[src/rtl/uart_rx_fifo.sv]
// rtl/uart_rx_fifo.sv - UART receive-side byte FIFO with rdy/rdy_clr handshake and overrun flag
//
// Captures each byte presented by the UART (uart_rdy/uart_dout), acknowledges it
// with a one-cycle uart_rdy_clr pulse and buffers it in a DEPTH-entry FIFO that
// the consumer drains through a first-word-fall-through read port.
//
// Ports:
//   clk           single clock, shared with the UART
//   rst           synchronous active-high reset
//   uart_rdy      UART byte-available
//   uart_dout     UART received byte
//   uart_rdy_clr  one-cycle acknowledge pulse back to the UART
//   rd_en         consumer pop request
//   rd_data       head-of-FIFO byte, valid while empty=0
//   empty, full   occupancy flags
//   count         bytes stored, 0..DEPTH
//   overrun       sticky: a received byte was dropped because the FIFO was full
//   ovr_clr       clears overrun (a new overrun in the same cycle wins)

module uart_rx_fifo #(
   parameter int DEPTH = 8,
   parameter int AW    = 3
) (
   input  logic          clk,
   input  logic          rst,
   input  logic          uart_rdy,
   input  logic [7:0]    uart_dout,
   output logic          uart_rdy_clr,
   input  logic          rd_en,
   output logic [7:0]    rd_data,
   output logic          empty,
   output logic          full,
   output logic [AW:0]   count,
   output logic          overrun,
   input  logic          ovr_clr
);

   localparam logic [AW:0] DEPTH_C = (AW+1)'(DEPTH);

   typedef enum logic [1:0] {
      S_IDLE = 2'd0,
      S_CLR  = 2'd1,
      S_WAIT = 2'd2
   } state_t;

   state_t state, state_nxt;
   logic   rdy_clr_nxt;
   logic   capture;

   logic [7:0]  mem [DEPTH];
   logic [AW-1:0] wr_ptr, rd_ptr;

   logic push, pop, drop;

   // Flags come straight from the registered count.
   assign full  = (count == DEPTH_C);
   assign empty = (count == '0);

   // Full/empty are evaluated before this cycle's pop, so a push into a full
   // FIFO is dropped even if a pop happens on the same edge.
   assign push = capture && !full;
   assign drop = capture && full;
   assign pop  = rd_en && !empty;

   assign rd_data = mem[rd_ptr];

   always_comb begin
      state_nxt   = state;
      rdy_clr_nxt = 1'b0;
      capture     = 1'b0;
      case (state)
         S_IDLE: begin
            if (uart_rdy) begin
               capture     = 1'b1;
               rdy_clr_nxt = 1'b1;
               state_nxt   = S_CLR;
            end
         end
         S_CLR: begin
            state_nxt = S_WAIT;
         end
         S_WAIT: begin
            // Hold off until the UART has actually dropped rdy, so a late
            // rdy deassertion never re-captures the same byte.
            if (!uart_rdy) begin
               state_nxt = S_IDLE;
            end
         end
         default: begin
            state_nxt = S_IDLE;
         end
      endcase
   end

   always_ff @(posedge clk) begin
      if (rst) begin
         state        <= S_IDLE;
         uart_rdy_clr <= 1'b0;
         wr_ptr       <= '0;
         rd_ptr       <= '0;
         count        <= '0;
         overrun      <= 1'b0;
      end else begin
         state        <= state_nxt;
         uart_rdy_clr <= rdy_clr_nxt;
         if (push) begin
            wr_ptr <= wr_ptr + 1'b1;
         end
         if (pop) begin
            rd_ptr <= rd_ptr + 1'b1;
         end
         case ({push, pop})
            2'b10:   count <= count + 1'b1;
            2'b01:   count <= count - 1'b1;
            default: count <= count;
         endcase
         if (drop) begin
            overrun <= 1'b1;
         end else if (ovr_clr) begin
            overrun <= 1'b0;
         end
      end
   end

   // Storage carries no reset; stale contents are unreachable once count=0.
   always_ff @(posedge clk) begin
      if (push && !rst) begin
         mem[wr_ptr] <= uart_dout;
      end
   end

endmodule
[config.mk]
export PLATFORM = asap7
export DESIGN_NAME = uart_rx_fifo
export DESIGN_NICKNAME = d
export VERILOG_FILES = /design/src/rtl/uart_rx_fifo.sv
export SDC_FILE = /design/constraint.sdc
export NUM_CORES = 1
export LEC_CHECK = 0
export BUFFER_PORTS_ARGS = -buffer_cell BUFx2_ASAP7_75t_R
export CAP_MARGIN = 40
export CORE_ASPECT_RATIO = 1.1
export CORE_MARGIN = 1
export CORE_UTILIZATION = 55
export CORNER = TC
export DETAILED_ROUTE_END_ITERATION = 8
export GPL_TIMING_DRIVEN = 0
export HOLD_SLACK_MARGIN = 8.0
export PLACE_DENSITY = 0.72
export SLEW_MARGIN = 25
export SYNTH_ARGS = -nofsm -noshare
export SYNTH_HDL_FRONTEND = slang
export SYNTH_SLANG_ARGS = --single-unit
[constraint.sdc]
# times in ps, capacitances in fF
create_clock -name clk -period 530 [get_ports clk]
set_clock_uncertainty 15 [all_clocks]
set_input_delay 79.5 -clock clk [delete_from_list [all_inputs] [get_ports clk]]
set_output_delay 79.5 -clock clk [all_outputs]
set_load 5 [all_outputs]
==> results of run 1 <==
metal layers:
layer	GRT usage [%]	share of wire [%]
M3	16.81	48
M4	2.387	8.1
M5	2.671	2.5
M6	0	0
M7	0	0
M2	21.21	41
synth_stat cells (2+ instances only):
library cell,count,area share (%)
DFFHQNx1,81,42
NOR2x1,53,8.3
AO21x1,52,8.2
NAND2x1,44,6.9
INVx1,41,3.2
OA21x2,27,5.0
OA211x2,26,5.5
OR3x1,13,2.0
OAI21x1,12,2.5
BUFx2,11,1.4
BUFx6f,10,2.6
OR2x2,10,1.6
AND3x1,7,1.1
AND4x1,7,1.3
AND2x2,6,0.94
BUFx3,6,0.94
AO21x2,4,0.73
XNOR2x2,4,1.2
AND5x2,2,1.0
BUFx4f,2,0.42
OR5x1,2,0.42
cell families (layout without fill, tap and decap cells):
group | Yosys count | after routing | share of synthesized area [%]
DFF | 81 | 81 | 42.45
adders and majority gates | 1 | 1 | 0.3669
AOI/OAI and AO/OA | 122 | 122 | 22.04
and+or+nand+nor | 148 | 148 | 24.84
xor gates and xnor gates | 5 | 5 | 1.441
buffers and inverters | 71 | 115 | 8.857
worst max path at each step:
stage | start | end | slack, ps | cells past startpoint
final | flop | rd_data[5] | 73 | 6
after global routing | flop | rd_data[5] | 61 | 6
after CTS | flop | rd_data[5] | 75 | 6
after detailed placement | flop | rd_data[5] | 157 | 6
after global placement | flop | rd_data[5] | 158 | 6
after floorplan | count[1] | count[2] | 204 | 9
worst max-delay path, cell delays in order (launching register included):
cell,delay (ps)
DFFHQNx1,83
INVx1,37
BUFx2,47
OA211x2,47
OR3x1,32
OA21x2,19
BUFx2,27
where the power goes:
| part | total (W) | leakage [nW] | internal, W | switching (W) |
|---|---|---|---|---|
| registers | 0.000273 | 17.8 | 0.000242 | 0.0000310 |
| clock network | 0.000110 | 1.90 | 0.0000464 | 0.0000635 |
| logic | 0.000259 | 37.2 | 0.000134 | 0.000125 |
| total | 0.000642 | 56.9 | 0.000422 | 0.000220 |
area by class of cell:
class                   count  share of cell area (%)
plain buffers              30                   5.097
flip-flops and latches     81                   38.41
clock inverters             3                  0.3556
repair buffers             28                   3.319
inverters                  41                   2.916
multi-input cells         276                   44.05
well taps                  76                   3.604
clock buffers              13                   2.252
state kept, by name, indices dropped and copies added, names as in the netlist, named ones only:
| name | cells |
|---|---|
| state | 2 |
| rd_ptr | 3 |
| wr_ptr | 3 |
| uart_rdy_clr | 1 |
| count | 4 |
| overrun | 1 |
| mem | 64 |
placed cells by master, fill, tap and decap left out:
| cell type | count |
|---|---|
| NAND3x1 | 1 |
| DFFHQNx1 | 81 |
| AO21x2 | 4 |
| BUFx2 | 48 |
| BUFx6f | 10 |
| XNOR2x2 | 4 |
| AOI21x1 | 1 |
| AND5x2 | 2 |
| BUFx3 | 6 |
| OR2x2 | 10 |
| OA211x2 | 26 |
| OR4x1 | 1 |
| NOR2x1 | 53 |
| INVx3 | 3 |
| INVx1 | 41 |
| AND3x1 | 7 |
| OAI21x1 | 12 |
| FAx1 | 1 |
| NAND2x1 | 44 |
| OR3x1 | 13 |
| OA21x2 | 27 |
| AND4x1 | 7 |
| XOR2x2 | 1 |
| BUFx10 | 3 |
| BUFx4f | 3 |
| AO21x1 | 52 |
| OR5x1 | 2 |
| BUFx5 | 1 |
| AND2x2 | 6 |
| AND3x2 | 1 |
| NAND3x2 | 1 |
metrics by stage:
| step | utilization (%) | hold WS [ps] | instance area [µm²] |
|---|---|---|---|
| floorplan | - | 49.18 | 55.64 |
| global placement | 61.08 | 50.82 | 59.89 |
| detailed placement | 61.08 | 50.47 | 59.89 |
| CTS | 62.71 | 10.73 | 61.50 |
| global route | 62.71 | 8.085 | 61.50 |
| finish | 62.71 | 14.15 | 61.50 |
==> impl_metrics.json, run 1 <==
{
  "cts_buffers": 9,
  "place.gp.congestion": 0.5612,
  "dr.pass1.iters": 3,
  "hold_violations": 0,
  "clk_pin_slew_ps": 42,
  "run_status": "complete, no violations",
  "synth_warnings": 1,
  "post-route-drc-count": 0,
  "grt_pass1_vias": 3390,
  "fin_total_pwr_w": 0.0006416,
  "clock_latency_ps": 67,
  "setup_slack_ps": 72.86,
  "power.leakage_nw": 56.92,
  "final_antenna_net_count": 0,
  "slew_headroom_pct": 78.17,
  "maxCapViolCount": 0,
  "slew_viol_final": 0,
  "layout.cells.non_filler": 548,
  "preCtsSetupSlack_ps": 156.5,
  "routed_wl_um": 1023,
  "route.vias.total": 3637,
  "fmax_ghz": 2.188,
  "setup-violations-final": 0,
  "core_um2": 98.07,
  "syn_avg_cell_area_um2": 0.1300,
  "drtIter0Drc": 59,
  "cts_setup_buffers": 0,
  "critPathRequiredTime_ps": 436,
  "wl_per_cell_um": 1.867,
  "clock-root-buffer": "BUFx2",
  "cts_hold_buf": 0,
  "track_usage_pct": 8.785,
  "clockBufferDepth": 2,
  "cp_max_fo": 10,
  "cts_tree": "done",
  "cts_resized": 0,
  "rsz0062_at_grt": "false",
  "m3_length_um": 488,
  "portBuffers": 28,
  "final_layout_size_suffix_gt1_share_pct": 33.05,
  "rows": 38,
  "critPathLaunchType": "flop",
  "reg2reg_to": "count[2]",
  "synth-seq-area-share_pct": 42.45,
  "regArea_um2": 23.62,
  "hold_path_class": "primary input to flop",
  "critical_path_class": "flop to output pin",
  "setup_tns_ps": 0,
  "cp_data_arrival_time_ps": 363,
  "syn_nets": 442,
  "clock_sinks": 81,
  "htree_levels": 3,
  "peakVddDrop_v": 0.003082,
  "min_period_over_period_pct": 86.25,
  "rr_worst_depth": 9,
  "placed_cells": 532,
  "min_from": "rst",
  "power.density_mw_per_mm2": 10430,
  "io_pins": 29,
  "grt_max_degree": 14,
  "ys_async_sr_fraction_pct": 0,
  "die_x_um": 11.59,
  "holdPathEnd": "count[2]",
  "synth_cell_types": 29,
  "die-area_um2": 145.4,
  "synth_ff_type": "DFFHQNx1",
  "tightestPinTransition_ps": 69.87,
  "area_growth_pct": 10.54,
  "antennaDiodeCount": 0,
  "gr-total-overflow": 0,
  "m2_length_um": 424,
  "synthCells": 428,
  "die_h_um": 12.55,
  "regToRegSetupSlack_ps": 202,
  "synth_seq_cells": 81,
  "cp-end-kind": "output pin",
  "finalCriticalPeriod_ps": 457.1,
  "multi_input_area_um2": 27.09,
  "vias_per_cell": 6.637,
  "fillers": 520,
  "hold_depth": 2,
  "netlist_area_um2": 55.64,
  "grt_first_pass_wirelength_um": 1633,
  "finalNetCount": 481,
  "reg2reg_from": "count[1]",
  "start_util_pct": 56.73,
  "wl_m4_um": 83,
  "post-dp-hpwl_um": 721.1
}
Power figures use the tool's default switching activity.
==> run 2, diff against run 1 <==
--- a/config.mk
+++ b/config.mk
@@ -15,6 +15,7 @@
 export GPL_TIMING_DRIVEN = 0
 export HOLD_SLACK_MARGIN = 8.0
 export PLACE_DENSITY = 0.72
+export RECOVER_POWER = 50
 export SLEW_MARGIN = 25
 export SYNTH_ARGS = -nofsm -noshare
 export SYNTH_HDL_FRONTEND = slang
==> constraint.sdc (replaced) <==
# times in ps, capacitances in fF
create_clock -name clk -period 580 [get_ports clk]
set_clock_uncertainty 15 [all_clocks]
set_input_delay 87 -clock clk [delete_from_list [all_inputs] [get_ports clk]]
set_output_delay 87 -clock clk [all_outputs]
set_load 5 [all_outputs]
==> impl_metrics.json, run 2 (synthesized netlist as in run 1, its figures left out) <==
{
  "cts_resized": 0,
  "finalCriticalPeriod_ps": 465.3,
  "die_h_um": 12.55,
  "portBuffers": 28,
  "slew_headroom_pct": 72.45,
  "fmax_ghz": 2.149,
  "die-area_um2": 145.4,
  "top_register": "mem",
  "post-dp-hpwl_um": 721.1,
  "cts_buffers": 9,
  "power.leakage_nw": 55.13,
  "cp-end-kind": "output pin",
  "fillers": 530,
  "final_common_cell": "DFFHQNx1",
  "regToRegSetupSlack_ps": 227,
  "rsz0062_at_grt": "false",
  "biggestRegsByFlops": "mem x64, count x4",
  "slew_viol_final": 0,
  "io_pins": 29,
  "area_growth_pct": 9.120,
  "crit_end": "rd_data[5]",
  "m2_length_um": 433,
  "routed_wl_um": 1023,
  "final_layout_size_suffix_gt1_share_pct": 32.63,
  "drtIter0Drc": 39,
  "critical_path_class": "flop to output pin",
  "grt_max_degree": 14,
  "fin_area_um2": 60.71,
  "dr.pass1.iters": 3,
  "vias_per_cell": 6.666,
  "cts_setup_buffers": 0,
  "core_um2": 98.07,
  "swShare_pct": 34.20,
  "layout.cells.non_filler": 548,
  "gr-total-overflow": 0,
  "pwr-share-clk_pct": 17.2,
  "placed_cells": 532,
  "hold_path_class": "primary input to flop",
  "fin_total_pwr_w": 0.0005823,
  "largest_register_ff_count": 64,
  "place_area_um2": 59.89,
  "min_period_over_period_pct": 80.22,
  "reg2reg_to": "mem[6][2]",
  "clockBufferDepth": 2,
  "antennaDiodeCount": 0,
  "internal_power_w": 0.0003831,
  "setup-violations-final": 0,
  "tightestPinTransition_ps": 88.16,
  "critPathLaunchType": "flop",
  "maxCapViolCount": 0,
  "route.vias.total": 3653,
  "rr_worst_depth": 9,
  "layout_common_cells": "DFFHQNx1 (81), BUFx2 (59), NOR2x1 (53), AO21x1 (52), NAND2x1 (44)",
  "htree_levels": 3,
  "pwr-share-comb_pct": 40.1,
  "hold_violations": 0,
  "peakVddDrop_v": 0.002813,
  "grt_first_pass_wirelength_um": 1633,
  "cp_data_arrival_time_ps": 363,
  "clock_latency_ps": 67,
  "clock-root-buffer": "BUFx2",
  "m3_length_um": 489,
  "cp_max_fo": 10,
  "place.gp.congestion": 0.5612,
  "clock_sinks": 81,
  "wl_m4_um": 76,
  "setup_tns_ps": 0,
  "rows": 38,
  "cts_hold_buf": 0,
  "critPathRequiredTime_ps": 478,
  "run_status": "complete, no violations",
  "power.density_mw_per_mm2": 9592,
  "reg2reg_from": "count[2]",
  "hold_slack_ps": 21.09,
  "pwr-share-seq_pct": 42.7,
  "start_util_pct": 56.73,
  "cts_tree": "done",
  "final_antenna_net_count": 0,
  "power.switching_w": 0.0001991,
  "wl_per_cell_um": 1.867,
  "finalNetCount": 481,
  "post-route-drc-count": 0,
  "grt_pass1_vias": 3390,
  "clk_pin_slew_ps": 41,
  "track_usage_pct": 8.785,
  "die_x_um": 11.59
}
[run 2: changes by cell type in the layout (fill, tap and decap cells not counted)]
cell,delta
BUFx3,-5
AND5x1,+1
BUFx4f,-1
NAND3x2,-1
BUFx2,+11
AND5x2,-1
BUFx6f,-5
NAND3x1,+1
[run 2: metrics by stage]
step / util [%] / setup WS, ps
after floorplan: - / 250.8
after global placement: 61.08 / 200.7
after detailed placement: 61.08 / 199.0
after CTS: 62.71 / 117.0
after global routing: 61.91 / 103.1
final: 61.91 / 114.7
[run 2: worst max-delay path, cell delays in order (launching register included)]
cell and delay [ps]:
DFFHQNx1 83, INVx1 38, BUFx2 47, OA211x2 47, OR3x1 32, OA21x2 19, BUFx2 27
[run 2: power groups by stage]
stage | Combinational (W) | Clock (W) | Sequential [W]
2_1_floorplan | 0.000199 | 0 | 0.000254
3_3_place_gp | 0.000234 | 0 | 0.000257
6_report | 0.000234 | 0.000100 | 0.000248
4_1_cts | 0.000237 | 0.000101 | 0.000250
3_5_place_dp | 0.000236 | 0 | 0.000257
5_1_grt | 0.000244 | 0.000106 | 0.000250
[run 2: worst min path at each step]
stage	startpoint	end	slack, ps	cells past startpoint
6_report	rst	count[2]	21	2
5_1_grt	rst	count[2]	16	2
4_1_cts	rst	count[2]	18	2
3_5_place_dp	mem[3][7]	mem[3][7]	50	2
3_3_place_gp	mem[7][7]	mem[7][7]	51	2
2_1_floorplan	mem[3][6]	mem[3][6]	49	2
[run 2: final cells by class]
cell class                      instances  area [µm²]  area share (%)
Clock buffer                           13       1.385           2.281
Buffer                                 30       2.654           4.371
Multi-Input combinational cell        276       26.78           44.12
Inverter                               41       1.793           2.954
Tap cell                               76       2.216           3.650
Timing Repair Buffer                   28       2.041           3.362
Sequential cell                        81       23.62           38.90
Clock inverter                          3      0.2187          0.3602
[run 2: layer usage]
| metal | global-route usage [%] | part of all wire [%] |
|---|---|---|
| M7 | 0 | 0 |
| M6 | 0 | 0 |
| M5 | 2.671 | 2.4 |
| M4 | 2.387 | 7.4 |
| M3 | 16.81 | 48 |
| M2 | 21.21 | 42 |
==> run 3, diff against run 2 <==
==> constraint.sdc (replaced) <==
# times in ps, capacitances in fF
create_clock -name clk -period 450 [get_ports clk]
set_clock_uncertainty 15 [all_clocks]
set_input_delay 67.5 -clock clk [delete_from_list [all_inputs] [get_ports clk]]
set_output_delay 67.5 -clock clk [all_outputs]
set_load 5 [all_outputs]
==> impl_metrics.json, run 3 (synthesized netlist as in run 1, its figures left out) <==
{
  "setup_slack_ps": 17.74,
  "route.vias.total": 3655,
  "start_util_pct": 56.73,
  "hold_violations": 0,
  "vias_per_cell": 6.645,
  "wl_per_cell_um": 1.862,
  "m2_length_um": 428,
  "setup-violations-final": 0,
  "power.leakage_nw": 55.32,
  "path_buf_inv": 3,
  "finalNetCount": 483,
  "io_pins": 29,
  "post-route-drc-count": 0,
  "cp_common_cell": "BUFx2",
  "cts_tree": "done",
  "fmax_ghz": 2.313,
  "track_usage_pct": 8.809,
  "htree_levels": 3,
  "grt_first_pass_wirelength_um": 1638,
  "cp_data_arrival_time_ps": 350,
  "critPathMaxStageDelay_ps": 78,
  "dr.pass1.iters": 4,
  "critPathLaunchType": "flop",
  "peakVddDrop_v": 0.003626,
  "final_common_cell": "DFFHQNx1",
  "die_x_um": 11.59,
  "m3_length_um": 491,
  "grt_max_degree": 14,
  "layout_common_cells": "DFFHQNx1 (80), BUFx2 (61), NOR2x1 (53), AO21x1 (52), NAND2x1 (44)",
  "run_status": "complete, no violations",
  "gr-total-overflow": 0,
  "wl_m4_um": 78,
  "slew_viol_final": 0,
  "multi_input_area_um2": 26.78,
  "biggestRegsByFlops": "mem x64, count x4",
  "routed.top_layer": "M5",
  "setup_tns_ps": 0,
  "cts_setup_buffers": 0,
  "die_h_um": 12.55,
  "clock_sinks": 81,
  "drtIter0Drc": 50,
  "finalCriticalPeriod_ps": 432.3,
  "largest_register_ff_count": 64,
  "cp-end-kind": "output pin",
  "final_antenna_net_count": 0,
  "critPathSlowestCell": "DFFHQNx2",
  "critical_path_class": "flop to output pin",
  "power.density_mw_per_mm2": 12320,
  "critical-path-top-delay-family": "buffers and inverters",
  "worstPathCellList": "INVx1, BUFx2, OA211x2, OR3x1, OA21x2, BUFx2",
  "cp_max_fo": 10,
  "post-dp-hpwl_um": 721.1,
  "tightestPinTransition_ps": 88.62,
  "slew_headroom_pct": 72.30,
  "fillers": 531,
  "rsz0062_at_grt": "false",
  "min_period_over_period_pct": 96.06,
  "area_growth_pct": 9.408,
  "top_register": "mem",
  "die-area_um2": 145.4,
  "clockBufferDepth": 2,
  "critPathRequiredTime_ps": 368,
  "antennaDiodeCount": 0,
  "core_um2": 98.07,
  "rows": 38,
  "cts_buffers": 9,
  "clk_pin_slew_ps": 41,
  "preCtsSetupSlack_ps": 88.54,
  "final_layout_size_suffix_gt1_share_pct": 33.12,
  "clock-root-buffer": "BUFx2",
  "place.gp.congestion": 0.5612,
  "routed_wl_um": 1024,
  "hold_path_class": "primary input to flop",
  "clock_latency_ps": 67,
  "regArea_um2": 23.63,
  "grt_pass1_vias": 3400,
  "maxCapViolCount": 0,
  "portBuffers": 28
}
-- run 3: changes by cell type in the layout (fill, tap and decap cells not counted), sizes merged --
| cell | change |
|---|---|
| BUF | +2 |
-- run 3: repair_timing --
item | CTS | global route
hold endpoints to repair | 2 | 0
hold buffers | 2 | 0
gates resized for setup | 0 | 1
endpoints found under the setup margin | 0 | 2
-- run 3: layout make-up --
class	count	area share [%]
clock buffers	13	2.275
inverters	41	2.946
repair buffers	30	3.593
clock inverters	3	0.3593
flip-flops and latches	81	38.83
plain buffers	30	4.359
well taps	76	3.641
multi-input cells	276	44.00
-- run 3: path summary, 6_finish.rpt --
path | start | end | slack (ps) | depth (start not counted)
setup / recovery | flop | rd_data[5] | 18 | 6
hold / removal | uart_dout[7] | mem[5][7] | 14 | 2
setup reg to reg | count[2] | mem[6][2] | 97 | 9
hold reg to reg | mem[7][4] | mem[7][4] | 49 | 2
-- run 3: power breakdown --
part           switching [W]  leakage (nW)  internal (W)
sequential         0.0000352          17.9      0.000285
combinational       0.000146          35.5      0.000154
clock              0.0000742          1.90     0.0000546
-- run 3: routing by layer --
| layer | global-route usage [%] | vias up |
|---|---|---|
| M1 | - | 1495 |
| M2 | 21.24 | 1986 |
| M3 | 16.93 | 148 |
| M4 | 2.332 | 26 |
| M5 | 2.671 | 0 |
| M6 | 0 | 0 |
| M7 | 0 | - |
-- run 3: per-stage QoR --
step / total power, W / hold slack [ps] / std cells / instance area, µm² / util (%)
6_report: 0.0007500 / 14.46 / 550 / 60.87 / 62.07
5_1_grt: 0.0007737 / 8.683 / 550 / 60.87 / 62.07
4_1_cts: 0.0007570 / 12.12 / 550 / 61.64 / 62.86
3_5_place_dp: 0.0006361 / 50.47 / 532 / 59.89 / 61.08
3_3_place_gp: 0.0006332 / 50.82 / 532 / 59.89 / 61.08
2_1_floorplan: 0.0005839 / 47.21 / 428 / 55.64 / -
